$ cat config.mk
export PLATFORM = asap7
export DESIGN_NAME = htu_mshr
export DESIGN_NICKNAME = d
export VERILOG_FILES = /design/src/rtl/mpc_types.sv /design/src/rtl/plru_tree.sv /design/src/rtl/htu_mshr.sv
export SDC_FILE = /design/constraint.sdc
export NUM_CORES = 2
export LEC_CHECK = 0
export ABC_AREA = 1
export BUFFER_PORTS_ARGS = -buffer_cell BUFx4_ASAP7_75t_R
export CORE_ASPECT_RATIO = 0.6
export CORE_MARGIN = 2
export CORE_UTILIZATION = 55
export CORNER = WC
export DETAILED_ROUTE_END_ITERATION = 6
export HOLD_SLACK_MARGIN = 6.0
export PLACE_DENSITY = 0.74
export RECOVER_POWER = 50
export SYNTH_ARGS = -nofsm -noshare
export SYNTH_HDL_FRONTEND = slang
export SYNTH_SLANG_ARGS = --single-unit
$ cat constraint.sdc
# times in ps, capacitances in fF
create_clock -name clk -period 2270 [get_ports clk]
set_clock_uncertainty 15 [all_clocks]
set_input_delay 227 -clock clk [delete_from_list [all_inputs] [get_ports clk]]
set_output_delay 227 -clock clk [all_outputs]
set_load 5 [all_outputs]
$ cat src/rtl/mpc_types.sv
// Shared enums for the hit-test unit: request ops, memctl line ops
// and the lookup/issue FSM states.
package mpc_types;

    typedef enum logic [2:0] {
        OP_RD    = 3'd0,
        OP_WR    = 3'd1,
        OP_FLUSH = 3'd2
    } htu_op_e;

    typedef enum logic [2:0] {
        MC_RD = 3'd0,
        MC_WB = 3'd1
    } memctl_op_e;

    typedef enum logic [2:0] {
        S_IDLE   = 3'd0,
        S_LOOKUP = 3'd1,
        S_ISSUE  = 3'd2,
        S_MEM_WB = 3'd3,
        S_MEM_RD = 3'd4
    } htu_state_e;

endpackage

$ cat src/rtl/plru_tree.sv
// Tree pseudo-LRU for one set: victim walk and touch update over a
// WAYS-1 bit node vector (node n has children 2n+1 / 2n+2).
module plru_tree #(
    parameter  int WAYS  = 4,
    localparam int WAY_W = $clog2(WAYS)
) (
    input  logic [WAYS-2:0]  state_i,
    input  logic [WAY_W-1:0] touch_way_i,
    output logic [WAY_W-1:0] victim_o,
    output logic [WAYS-2:0]  state_o
);

    logic [WAY_W-1:0] vnode;
    logic [WAY_W-1:0] tnode;

    always_comb begin
        victim_o = '0;
        vnode    = '0;
        for (int l = 0; l < WAY_W; l++) begin
            victim_o[WAY_W-1-l] = state_i[vnode];
            vnode = (vnode << 1) + WAY_W'(1)
                  + WAY_W'(state_i[vnode]);
        end
    end

    // Each node on the touched path is pointed at the other half.
    always_comb begin
        state_o = state_i;
        tnode   = '0;
        for (int l = 0; l < WAY_W; l++) begin
            state_o[tnode] = ~touch_way_i[WAY_W-1-l];
            tnode = (tnode << 1) + WAY_W'(1)
                  + WAY_W'(touch_way_i[WAY_W-1-l]);
        end
    end

endmodule

$ cat src/rtl/htu_mshr.sv
// Blocking hit-test unit: tag lookup, PLRU victim choice, line locks,
// dirty write-back and refill requests towards memctl, issue to ISU.
module htu_mshr
    import mpc_types::*;
#(
    parameter  int SETS     = 8,
    parameter  int WAYS     = 4,
    parameter  int CHANNELS = 3,
    parameter  int ADDR_W   = 32,
    parameter  int OFFSET_W = 5,
    parameter  int WBUF_W   = 7,
    localparam int SET_W    = $clog2(SETS),
    localparam int WAY_W    = $clog2(WAYS),
    localparam int TAG_W    = ADDR_W - SET_W - OFFSET_W,
    localparam int ID_W     = WAY_W + SET_W
) (
    input  logic                clk,
    input  logic                rst_n,
    input  logic                u_bank_req_valid,
    output logic                u_bank_req_ready,
    input  logic [CHANNELS-1:0] u_bank_req_ch_1hot,
    input  logic [2:0]          u_bank_req_op,
    input  logic [ADDR_W-1:0]   u_bank_req_addr,
    input  logic [WBUF_W-1:0]   u_bank_req_wbuf_id,
    output logic                d_isu_valid,
    input  logic                d_isu_ready,
    output logic [CHANNELS-1:0] d_isu_channel_1hot_id,
    output logic [2:0]          d_isu_op,
    output logic [ID_W-1:0]     d_isu_id,
    output logic [OFFSET_W-1:0] d_isu_offset,
    output logic [WBUF_W-1:0]   d_isu_wbuf_id,
    output logic                d_isu_hit,
    output logic                d_memctl_valid,
    input  logic                d_memctl_ready,
    output logic [2:0]          d_memctl_op,
    output logic [ID_W-1:0]     d_memctl_id,
    output logic [ADDR_W-1:0]   d_memctl_addr,
    input  logic                d_isu_refill_valid,
    input  logic [SET_W-1:0]    d_isu_refill_set,
    input  logic [WAY_W-1:0]    d_isu_refill_way,
    input  logic                d_isu_crdt_valid,
    input  logic [ID_W-1:0]     d_isu_crdt_way_set
);

    htu_state_e state_q, state_d;
    logic [CHANNELS-1:0] ch_q, ch_d;
    logic [2:0]          op_q, op_d;
    logic [ADDR_W-1:0]   addr_q, addr_d;
    logic [WBUF_W-1:0]   wbuf_q, wbuf_d;
    logic [WAY_W-1:0]    way_q, way_d;
    logic                hit_q, hit_d;
    logic [ADDR_W-1:0]   wb_addr_q, wb_addr_d;

    logic [TAG_W-1:0] tag_q [SETS][WAYS];
    logic [TAG_W-1:0] tag_d [SETS][WAYS];
    logic [SETS-1:0][WAYS-1:0] valid_q, valid_d;
    logic [SETS-1:0][WAYS-1:0] dirty_q, dirty_d;
    logic [SETS-1:0][WAYS-1:0] busy_q, busy_d;
    logic [SETS-1:0][WAYS-2:0] plru_q, plru_d;

    logic [SET_W-1:0]  set;
    logic [TAG_W-1:0]  tag;
    logic [ADDR_W-1:0] line_addr;
    logic              is_wr, is_flush;
    logic              hit_any, inv_any, nb_any, vic_ok;
    logic [WAY_W-1:0]  hit_way, inv_way, nb_way, cand, vic_way;
    logic [WAY_W-1:0]  plru_vic, touch_way;
    logic [WAYS-2:0]   plru_nxt;

    assign set       = addr_q[OFFSET_W +: SET_W];
    assign tag       = addr_q[ADDR_W-1 -: TAG_W];
    assign line_addr = {addr_q[ADDR_W-1:OFFSET_W], {OFFSET_W{1'b0}}};
    assign is_wr     = (op_q == OP_WR);
    assign is_flush  = (op_q == OP_FLUSH);

    // Downward scans leave the lowest matching index in each result.
    always_comb begin
        hit_any = 1'b0;
        hit_way = '0;
        inv_any = 1'b0;
        inv_way = '0;
        nb_any  = 1'b0;
        nb_way  = '0;
        for (int w = WAYS - 1; w >= 0; w--) begin
            if (valid_q[set][WAY_W'(w)]
                && tag_q[set][w] == tag) begin
                hit_any = 1'b1;
                hit_way = WAY_W'(w);
            end
            if (!valid_q[set][WAY_W'(w)]) begin
                inv_any = 1'b1;
                inv_way = WAY_W'(w);
            end
            if (!busy_q[set][WAY_W'(w)]) begin
                nb_any = 1'b1;
                nb_way = WAY_W'(w);
            end
        end
        cand    = inv_any ? inv_way : plru_vic;
        vic_ok  = !busy_q[set][cand] || nb_any;
        vic_way = busy_q[set][cand] ? nb_way : cand;
    end

    assign touch_way = hit_any ? hit_way : vic_way;

    plru_tree #(.WAYS(WAYS)) u_plru (
        .state_i     (plru_q[set]),
        .touch_way_i (touch_way),
        .victim_o    (plru_vic),
        .state_o     (plru_nxt)
    );

    always_comb begin
        state_d   = state_q;
        ch_d      = ch_q;
        op_d      = op_q;
        addr_d    = addr_q;
        wbuf_d    = wbuf_q;
        way_d     = way_q;
        hit_d     = hit_q;
        wb_addr_d = wb_addr_q;
        tag_d     = tag_q;
        valid_d   = valid_q;
        dirty_d   = dirty_q;
        busy_d    = busy_q;
        plru_d    = plru_q;

        u_bank_req_ready      = 1'b0;
        d_isu_valid           = 1'b0;
        d_isu_channel_1hot_id = '0;
        d_isu_op              = '0;
        d_isu_id              = '0;
        d_isu_offset          = '0;
        d_isu_wbuf_id         = '0;
        d_isu_hit             = 1'b0;
        d_memctl_valid        = 1'b0;
        d_memctl_op           = '0;
        d_memctl_id           = '0;
        d_memctl_addr         = '0;

        if (d_isu_refill_valid)
            valid_d[d_isu_refill_set][d_isu_refill_way] = 1'b1;
        if (d_isu_crdt_valid)
            busy_d[d_isu_crdt_way_set[SET_W-1:0]]
                  [d_isu_crdt_way_set[ID_W-1:SET_W]] = 1'b0;

        unique case (state_q)
            S_IDLE: begin
                u_bank_req_ready = rst_n;
                if (u_bank_req_valid) begin
                    ch_d    = u_bank_req_ch_1hot;
                    op_d    = u_bank_req_op;
                    addr_d  = u_bank_req_addr;
                    wbuf_d  = u_bank_req_wbuf_id;
                    state_d = S_LOOKUP;
                end
            end
            S_LOOKUP: begin
                // A busy hit, or no unlocked victim, retries next cycle.
                if (hit_any && busy_q[set][hit_way]) begin
                    state_d = S_LOOKUP;
                end else if (is_flush) begin
                    way_d = hit_any ? hit_way : '0;
                    hit_d = hit_any;
                    if (hit_any && dirty_q[set][hit_way]) begin
                        wb_addr_d = line_addr;
                        state_d   = S_MEM_WB;
                    end else begin
                        if (hit_any) begin
                            valid_d[set][hit_way] = 1'b0;
                            dirty_d[set][hit_way] = 1'b0;
                        end
                        state_d = S_ISSUE;
                    end
                end else if (hit_any) begin
                    busy_d[set][hit_way] = 1'b1;
                    if (is_wr) dirty_d[set][hit_way] = 1'b1;
                    plru_d[set] = plru_nxt;
                    way_d       = hit_way;
                    hit_d       = 1'b1;
                    state_d     = S_ISSUE;
                end else if (vic_ok) begin
                    way_d     = vic_way;
                    hit_d     = 1'b0;
                    wb_addr_d = {tag_q[set][vic_way], set,
                                 {OFFSET_W{1'b0}}};
                    tag_d[set][vic_way]   = tag;
                    valid_d[set][vic_way] = 1'b0;
                    dirty_d[set][vic_way] = is_wr;
                    busy_d[set][vic_way]  = 1'b1;
                    plru_d[set] = plru_nxt;
                    state_d = dirty_q[set][vic_way] ? S_MEM_WB
                                                    : S_MEM_RD;
                end
            end
            S_MEM_WB: begin
                d_memctl_valid = 1'b1;
                d_memctl_op    = MC_WB;
                d_memctl_id    = {way_q, set};
                d_memctl_addr  = wb_addr_q;
                if (d_memctl_ready) begin
                    if (is_flush) begin
                        valid_d[set][way_q] = 1'b0;
                        dirty_d[set][way_q] = 1'b0;
                        state_d = S_ISSUE;
                    end else begin
                        state_d = S_MEM_RD;
                    end
                end
            end
            S_MEM_RD: begin
                d_memctl_valid = 1'b1;
                d_memctl_op    = MC_RD;
                d_memctl_id    = {way_q, set};
                d_memctl_addr  = line_addr;
                if (d_memctl_ready) state_d = S_ISSUE;
            end
            S_ISSUE: begin
                d_isu_valid           = 1'b1;
                d_isu_channel_1hot_id = ch_q;
                d_isu_op              = op_q;
                d_isu_id              = {way_q, set};
                d_isu_offset          = addr_q[OFFSET_W-1:0];
                d_isu_wbuf_id         = wbuf_q;
                d_isu_hit             = hit_q;
                if (d_isu_ready) state_d = S_IDLE;
            end
            default: state_d = S_IDLE;
        endcase
    end

    always_ff @(posedge clk) begin
        if (!rst_n) begin
            state_q   <= S_IDLE;
            ch_q      <= '0;
            op_q      <= '0;
            addr_q    <= '0;
            wbuf_q    <= '0;
            way_q     <= '0;
            hit_q     <= 1'b0;
            wb_addr_q <= '0;
            tag_q     <= '{default: '0};
            valid_q   <= '0;
            dirty_q   <= '0;
            busy_q    <= '0;
            plru_q    <= '0;
        end else begin
            state_q   <= state_d;
            ch_q      <= ch_d;
            op_q      <= op_d;
            addr_q    <= addr_d;
            wbuf_q    <= wbuf_d;
            way_q     <= way_d;
            hit_q     <= hit_d;
            wb_addr_q <= wb_addr_d;
            tag_q     <= tag_d;
            valid_q   <= valid_d;
            dirty_q   <= dirty_d;
            busy_q    <= busy_d;
            plru_q    <= plru_d;
        end
    end

endmodule

* Word-level counts from Yosys, hierarchy flattened
Index checks and enable logic that the tools add are counted.
Storage, ports and cells: register bits after elaboration 971, memory bits (writable) 0, input bits 62, output and inout port bits 67, memory bits (read-only) 0, latch bits 0, memories 0, logic and storage cells 304
Cells by class: muxes and demuxes 134, magnitude comparators 24, shift operators 0, $add $sub $neg 2, bitwise operators 21, equality and inequality tests 21, reductions and logical operators 30, multipliers 0, div/mod/pow operators 0
Operators with widths (number):
- $mux 32 | 28
- $bwmux 768 | 1
- $bmux 96 s3 | 1
- $demux 96 s3 | 1
- $mux 96 | 3
- $and 32x32->32 | 6
- $pmux 32 s2 | 3
- $not 32->32 | 4
- $or 32x32->32 | 4
- $mux 24 | 5
- $demux 4 s3 | 5
- $bmux 24 s2 | 1
- $demux 24 s2 | 1
- $eq 24x24->1 | 2
- $mux 3 | 14
- $bmux 4 s3 | 3
- $bwmux 32 | 1
- $mux 1 | 29
- $mux 4 | 7
- $bwmux 24 | 1
- $lt 2x3->1 const B | 8
- $mux 2 | 11
- $logic_and 1x1->1 | 15
- $mux 5 | 3
- 37 further kinds | 75

* Depth between registers and ports, before layout
depth after elaboration 22, mapped depth 25, gate-level depth less buffers 22

* Cells and area by module
Synthesis repeated with hierarchy kept, for this count alone.
Second synthesis, totals: cells, all modules 6910, area, all modules 832.008 um^2
Modules (own cells, without submodules):
- htu_mshr | area an instance 831.060 um^2, seq. area each 277.020 um^2, cells each 6900, times used 1
- plru_tree | area an instance 0.948 um^2, seq. area each 0.000 um^2, cells each 10, times used 1

* Worst setup path after synthesis
Ideal clock, no wire load.
path type register to register, start reg addr_q[7], end reg tag_q[435] (netlist bit), clock period less this slack 841.4 ps, path buffers 4, setup slack 1428.6 ps, stages on the path, launching flop included 19, setup time 28.3 ps, data arrival time 798.1 ps, data required time 2226.7 ps, cells stage by stage DFFHQNx1 > BUFx12f > NAND2x2 > NOR2x2 > INVx3 > OA22x2 > INVx1 > OR3x1 > INVx2 > NOR2x2 > OAI21x1 > AOI21x1 > NOR2x2 > BUFx3 > NAND2x1 > NOR2x1 > BUFx3 > BUFx2 > OA21x2
On the way: longest elaborated chain between the ends 17, elaborated cells on any way between the ends 53, classes of those cells add/sub (1); order compare (4); eq/ne (2); mux (34); bitwise (4); reduce/logical (8)
RTL lines:
- start, declared | RTL line htu_mshr.sv:48 | logic [ADDR_W-1:0] addr_q, addr_d;
- start signal, assigned | RTL line htu_mshr.sv:251 | addr_q <= addr_d;
- $bmux 3 s3 | RTL line htu_mshr.sv:107 | .state_i (plru_q[set]),
- $mux 3 (implied by the code) | RTL line htu_mshr.sv:107
- $add 1x1->2 | RTL line plru_tree.sv:22 | + WAY_W'(state_i[vnode]);
- $bmux 1 s2
- $mux 1 (implied by the code) | RTL line plru_tree.sv:20 | victim_o[WAY_W-1-l] = state_i[vnode];
- $mux 2 | RTL line htu_mshr.sv:99 | cand = inv_any ? inv_way : plru_vic;
- $bmux 1 s2 | RTL line htu_mshr.sv:100, htu_mshr.sv:101
- $mux 1 (implied by the code) | RTL line htu_mshr.sv:100, htu_mshr.sv:101
- $mux 2 | RTL line htu_mshr.sv:101 | vic_way = busy_q[set][cand] ? nb_way : cand;
- $not 2->3 (implied by the code) | RTL line htu_mshr.sv:187 | tag_d[set][vic_way] = tag;
- $ge 3x3->1 (implied by the code) or $lt 3x1->1 (tied branches) | RTL line htu_mshr.sv:187
- $logic_and 1x1->1 (implied by the code) | RTL line htu_mshr.sv:187
- $mux 24 (implied by the code) | RTL line htu_mshr.sv:187
- $demux 24 s2 | RTL line htu_mshr.sv:187
- $mux 96 (implied by the code) | RTL line htu_mshr.sv:187
- $demux 96 s3 | RTL line htu_mshr.sv:187
- $bwmux 768 | RTL line htu_mshr.sv:187
- end signal, assigned | RTL line htu_mshr.sv:256 | tag_q <= tag_d;
- end, declared | RTL line htu_mshr.sv:54 | logic [TAG_W-1:0] tag_q [SETS][WAYS];
Several ways; a longest one is shown, not always the timed one. The select of a mux whose other input is x is not followed. A chain may end at the register's enable or synchronous reset.

* Worst setup path in the final report
start reg addr_q[6], end reg tag_q[39] (netlist bit)
Same word-level chain as after synthesis.

==> flow_summary.ini <==
[route]
final_antenna_net_count = 0
dr.pass1.iters = 7
vias = 61000
drt_drc_violations_left = 0
detail_route.wl_per_cell_um = 3.90
dr.first_iter.drc_count = 1749
routed_wl_um = 25100
drt-vias-per-instance = 9.47

[synth]
most_instantiated_flip_flop_cell_in_the_synthesis_netlist = DFFHQNx1
synth_top_cell_by_area = DFFHQNx1
ys_ff_latch = 950
yosys-top-cells-area = DFFHQNx1 (35%), OA21x2 (10%), AOI21x1 (8.6%)
synth_top_area_share_pct = 35.1
syn-cell-area_um2 = 790
syn_avg_cell_area_um2 = 0.122
count_of_unique_library_cells_instantiated_by_yosys = 48
synth-seq-area-share_pct = 35.1
async_reset_ff_share_pct = 0
syn_inst = 6475
yosys_warnings = 1

[worst_setup_path]
critical-path-top-delay-family = simple AND/OR/NAND/NOR gates
timing.critical_path.slowest_stage_cell = NOR2x1
critical_path.startpoint_type = flop
setup.worst_path.class = reg -> reg
timing.critical_path.buf_inv = 5
worstPathCellList = BUFx2, INVx1, NOR2x1, BUFx3, NAND3x1, NAND2x1, NOR2x1, XOR2x2, NAND2x1, NOR2x1, NAND2x1, NOR2x1, NAND2x2, NAND2x1, NOR2x2, AND3x1, INVx1, BUFx2, OA21x2
critical_path_required_ps = 2376
cp_max_fo = 20
cp_arrival_ps = 2109
critical-path-max-stage-delay_ps = 306
crit_end_category = flop

[die]
dieWidth_um = 52.9
io-pin-count = 129
placement_rows = 108
core_area_um2 = 1430
die-area_um2 = 1770
dieHeight_um = 33.4
floorplan.initialDensity_pct = 55.4

[global_route]
global_route.overflow_total = 0
global_route_wire_length_before_repair_um = 34500
global_route.usage.total_pct = 16.4
maximum_number_of_pins_on_one_net_before_global_route_repair = 109
first_global_vias = 50300

[clock_tree]
tritoncts = built
tritoncts_num_sinks = 950
numCtsBuffers = 48
clk_transition_reported_paths_ps = 26
cts.htree.levels = 2
clk-insertion-delay-late_ps = 134
cts-resized-gates = 0
cts.path.max_buffers = 3
cts.hold.buffers_added = 0
cts.repair_timing.setup_buffer_count = 0
cts.root.buffer_cell = BUFx16f

[outcome]
status = finished with violations
failed_checks = max-slew violations

[timing]
max_slew.worst_pin.slew_ps = 534
tns_ps = 0
final_period_minus_worst_setup_slack_ps = 2003
max_slew_margin_pct = -66.9
final-setup-viol-count = 0
final_min_period_over_clock_period_pct = 88.3
final.setup.worst_slack_ps = 267
worst_hold_slack_ps = 62.1
finalHoldViolations = 0
timing.final.max_slew_violations = 346
clock.fmax_ghz = 0.499
grt_setup_unrepaired = no

[power_and_ir_drop]
vdd_drop_max_mv = 1.17
power.leakage_nw = 10600
power.total_mw = 1.30
power.density_nw_per_um2 = 1640

[min_path]
holdCritPathClass = reg -> reg

[placement]
routabilityCongestion = 0.680
port_buffers = 121
detailed_place_hpwl_um = 16900
post-place-ws_ps = 727
place.detailed.instances = 6351

[job]
drv.max_cap_violation_count = 0

[cells_and_area]
final_layout_size_suffix_gt1_share_pct = 24.8
filler_cell_count = 7143
final_nets = 6192
layout.cells.non_filler = 6439
relative_area_change_from_synthesis_to_final_layout_pct = 0.939
diodes = 0
-- state kept, by name, summed over array words and instances, names as in the netlist, 7 cells and up --
signal	flops
valid_q	16
wb_addr_q	27
wbuf_q	7
busy_q	32
dirty_q	32
plru_q	24
addr_q	32
tag_q	768
-- cell families after synthesis --
| logic type | count (synthesis) | synth area share, % |
|---|---|---|
| flip-flops | 950 | 35.1 |
| other | 1 | 0.00554 |
| XOR/XNOR | 24 | 0.487 |
| AND/OR/NAND/NOR | 1627 | 20.4 |
| buffers and inverters | 1469 | 11.2 |
| AO/OA/AOI/OAI | 2404 | 32.8 |
-- power breakdown --
group	switching [mW]	total, mW	internal, mW	leakage [nW]
Clock	0.143	0.344	0.200	585
Combinational	0.351	0.511	0.152	7570
Sequential	0.0239	0.449	0.423	2400
-- layer usage --
metal	share of wire [%]	routed length, um	track usage, %	vias to the layer above
M7	0.024	6	0	-
M6	0.72	180	0.774	8
M5	2.2	563	2.24	100
M4	25	6250	13.1	655
M3	39	9850	26.6	6929
M2	33	8280	38.9	32600
M1	-	-	-	20700
-- final cells by class --
cell class | count | area [um^2] | share of cell area [%]
clock buffers | 78 | 25.8 | 3.24
repair buffers | 282 | 25.9 | 3.24
multi-input cells | 4055 | 424 | 53.1
flip-flops and latches | 950 | 277 | 34.8
clock inverters | 10 | 1.41 | 0.177
well taps | 271 | 7.90 | 0.991
tie cells | 7 | 0.306 | 0.0384
inverters | 786 | 35.1 | 4.40
-- cells in the mapped netlist (all sizes together) (114+ instances only) --
cell      n
DFFHQN  950
OA21    808
INV     786
NAND2   753
BUF     683
AOI21   585
AO21    487
NOR2    311
NAND3   183
OAI21   166
AND2    131
OA211   114
-- layout by cell type (no fill, tap or decap), drive strengths merged, types with 98 or more instances in the layout --
master,instances
OA21,808
AND2,131
DFFHQN,950
AO21,487
BUF,360
NAND2,753
AOI21,585
NOR2,311
OA211,114
NAND3,183
AND3,98
OAI21,166
AO32,112
INV,794
-- per-stage QoR --
stage | util [%] | area, um^2
finish | 56.0 | 797
global placement | 54.1 | 772
CTS | 56.1 | 799
detailed placement | 54.1 | 772
floorplan | - | 790
global route | 56.0 | 797
-- path summary, 6_finish.rpt --
| kind | startpoint | to | slack (ps) | depth (start not counted) |
|---|---|---|---|---|
| hold reg to reg | tag_q[732] | tag_q[732] | 62 | 1 |
| setup reg to reg | addr_q[6] | tag_q[39] | 267 | 19 |
| setup / recovery | addr_q[6] | tag_q[39] | 267 | 19 |
| hold / removal | tag_q[732] | tag_q[732] | 62 | 1 |
Note: power is estimated with default switching activity, not from simulation.
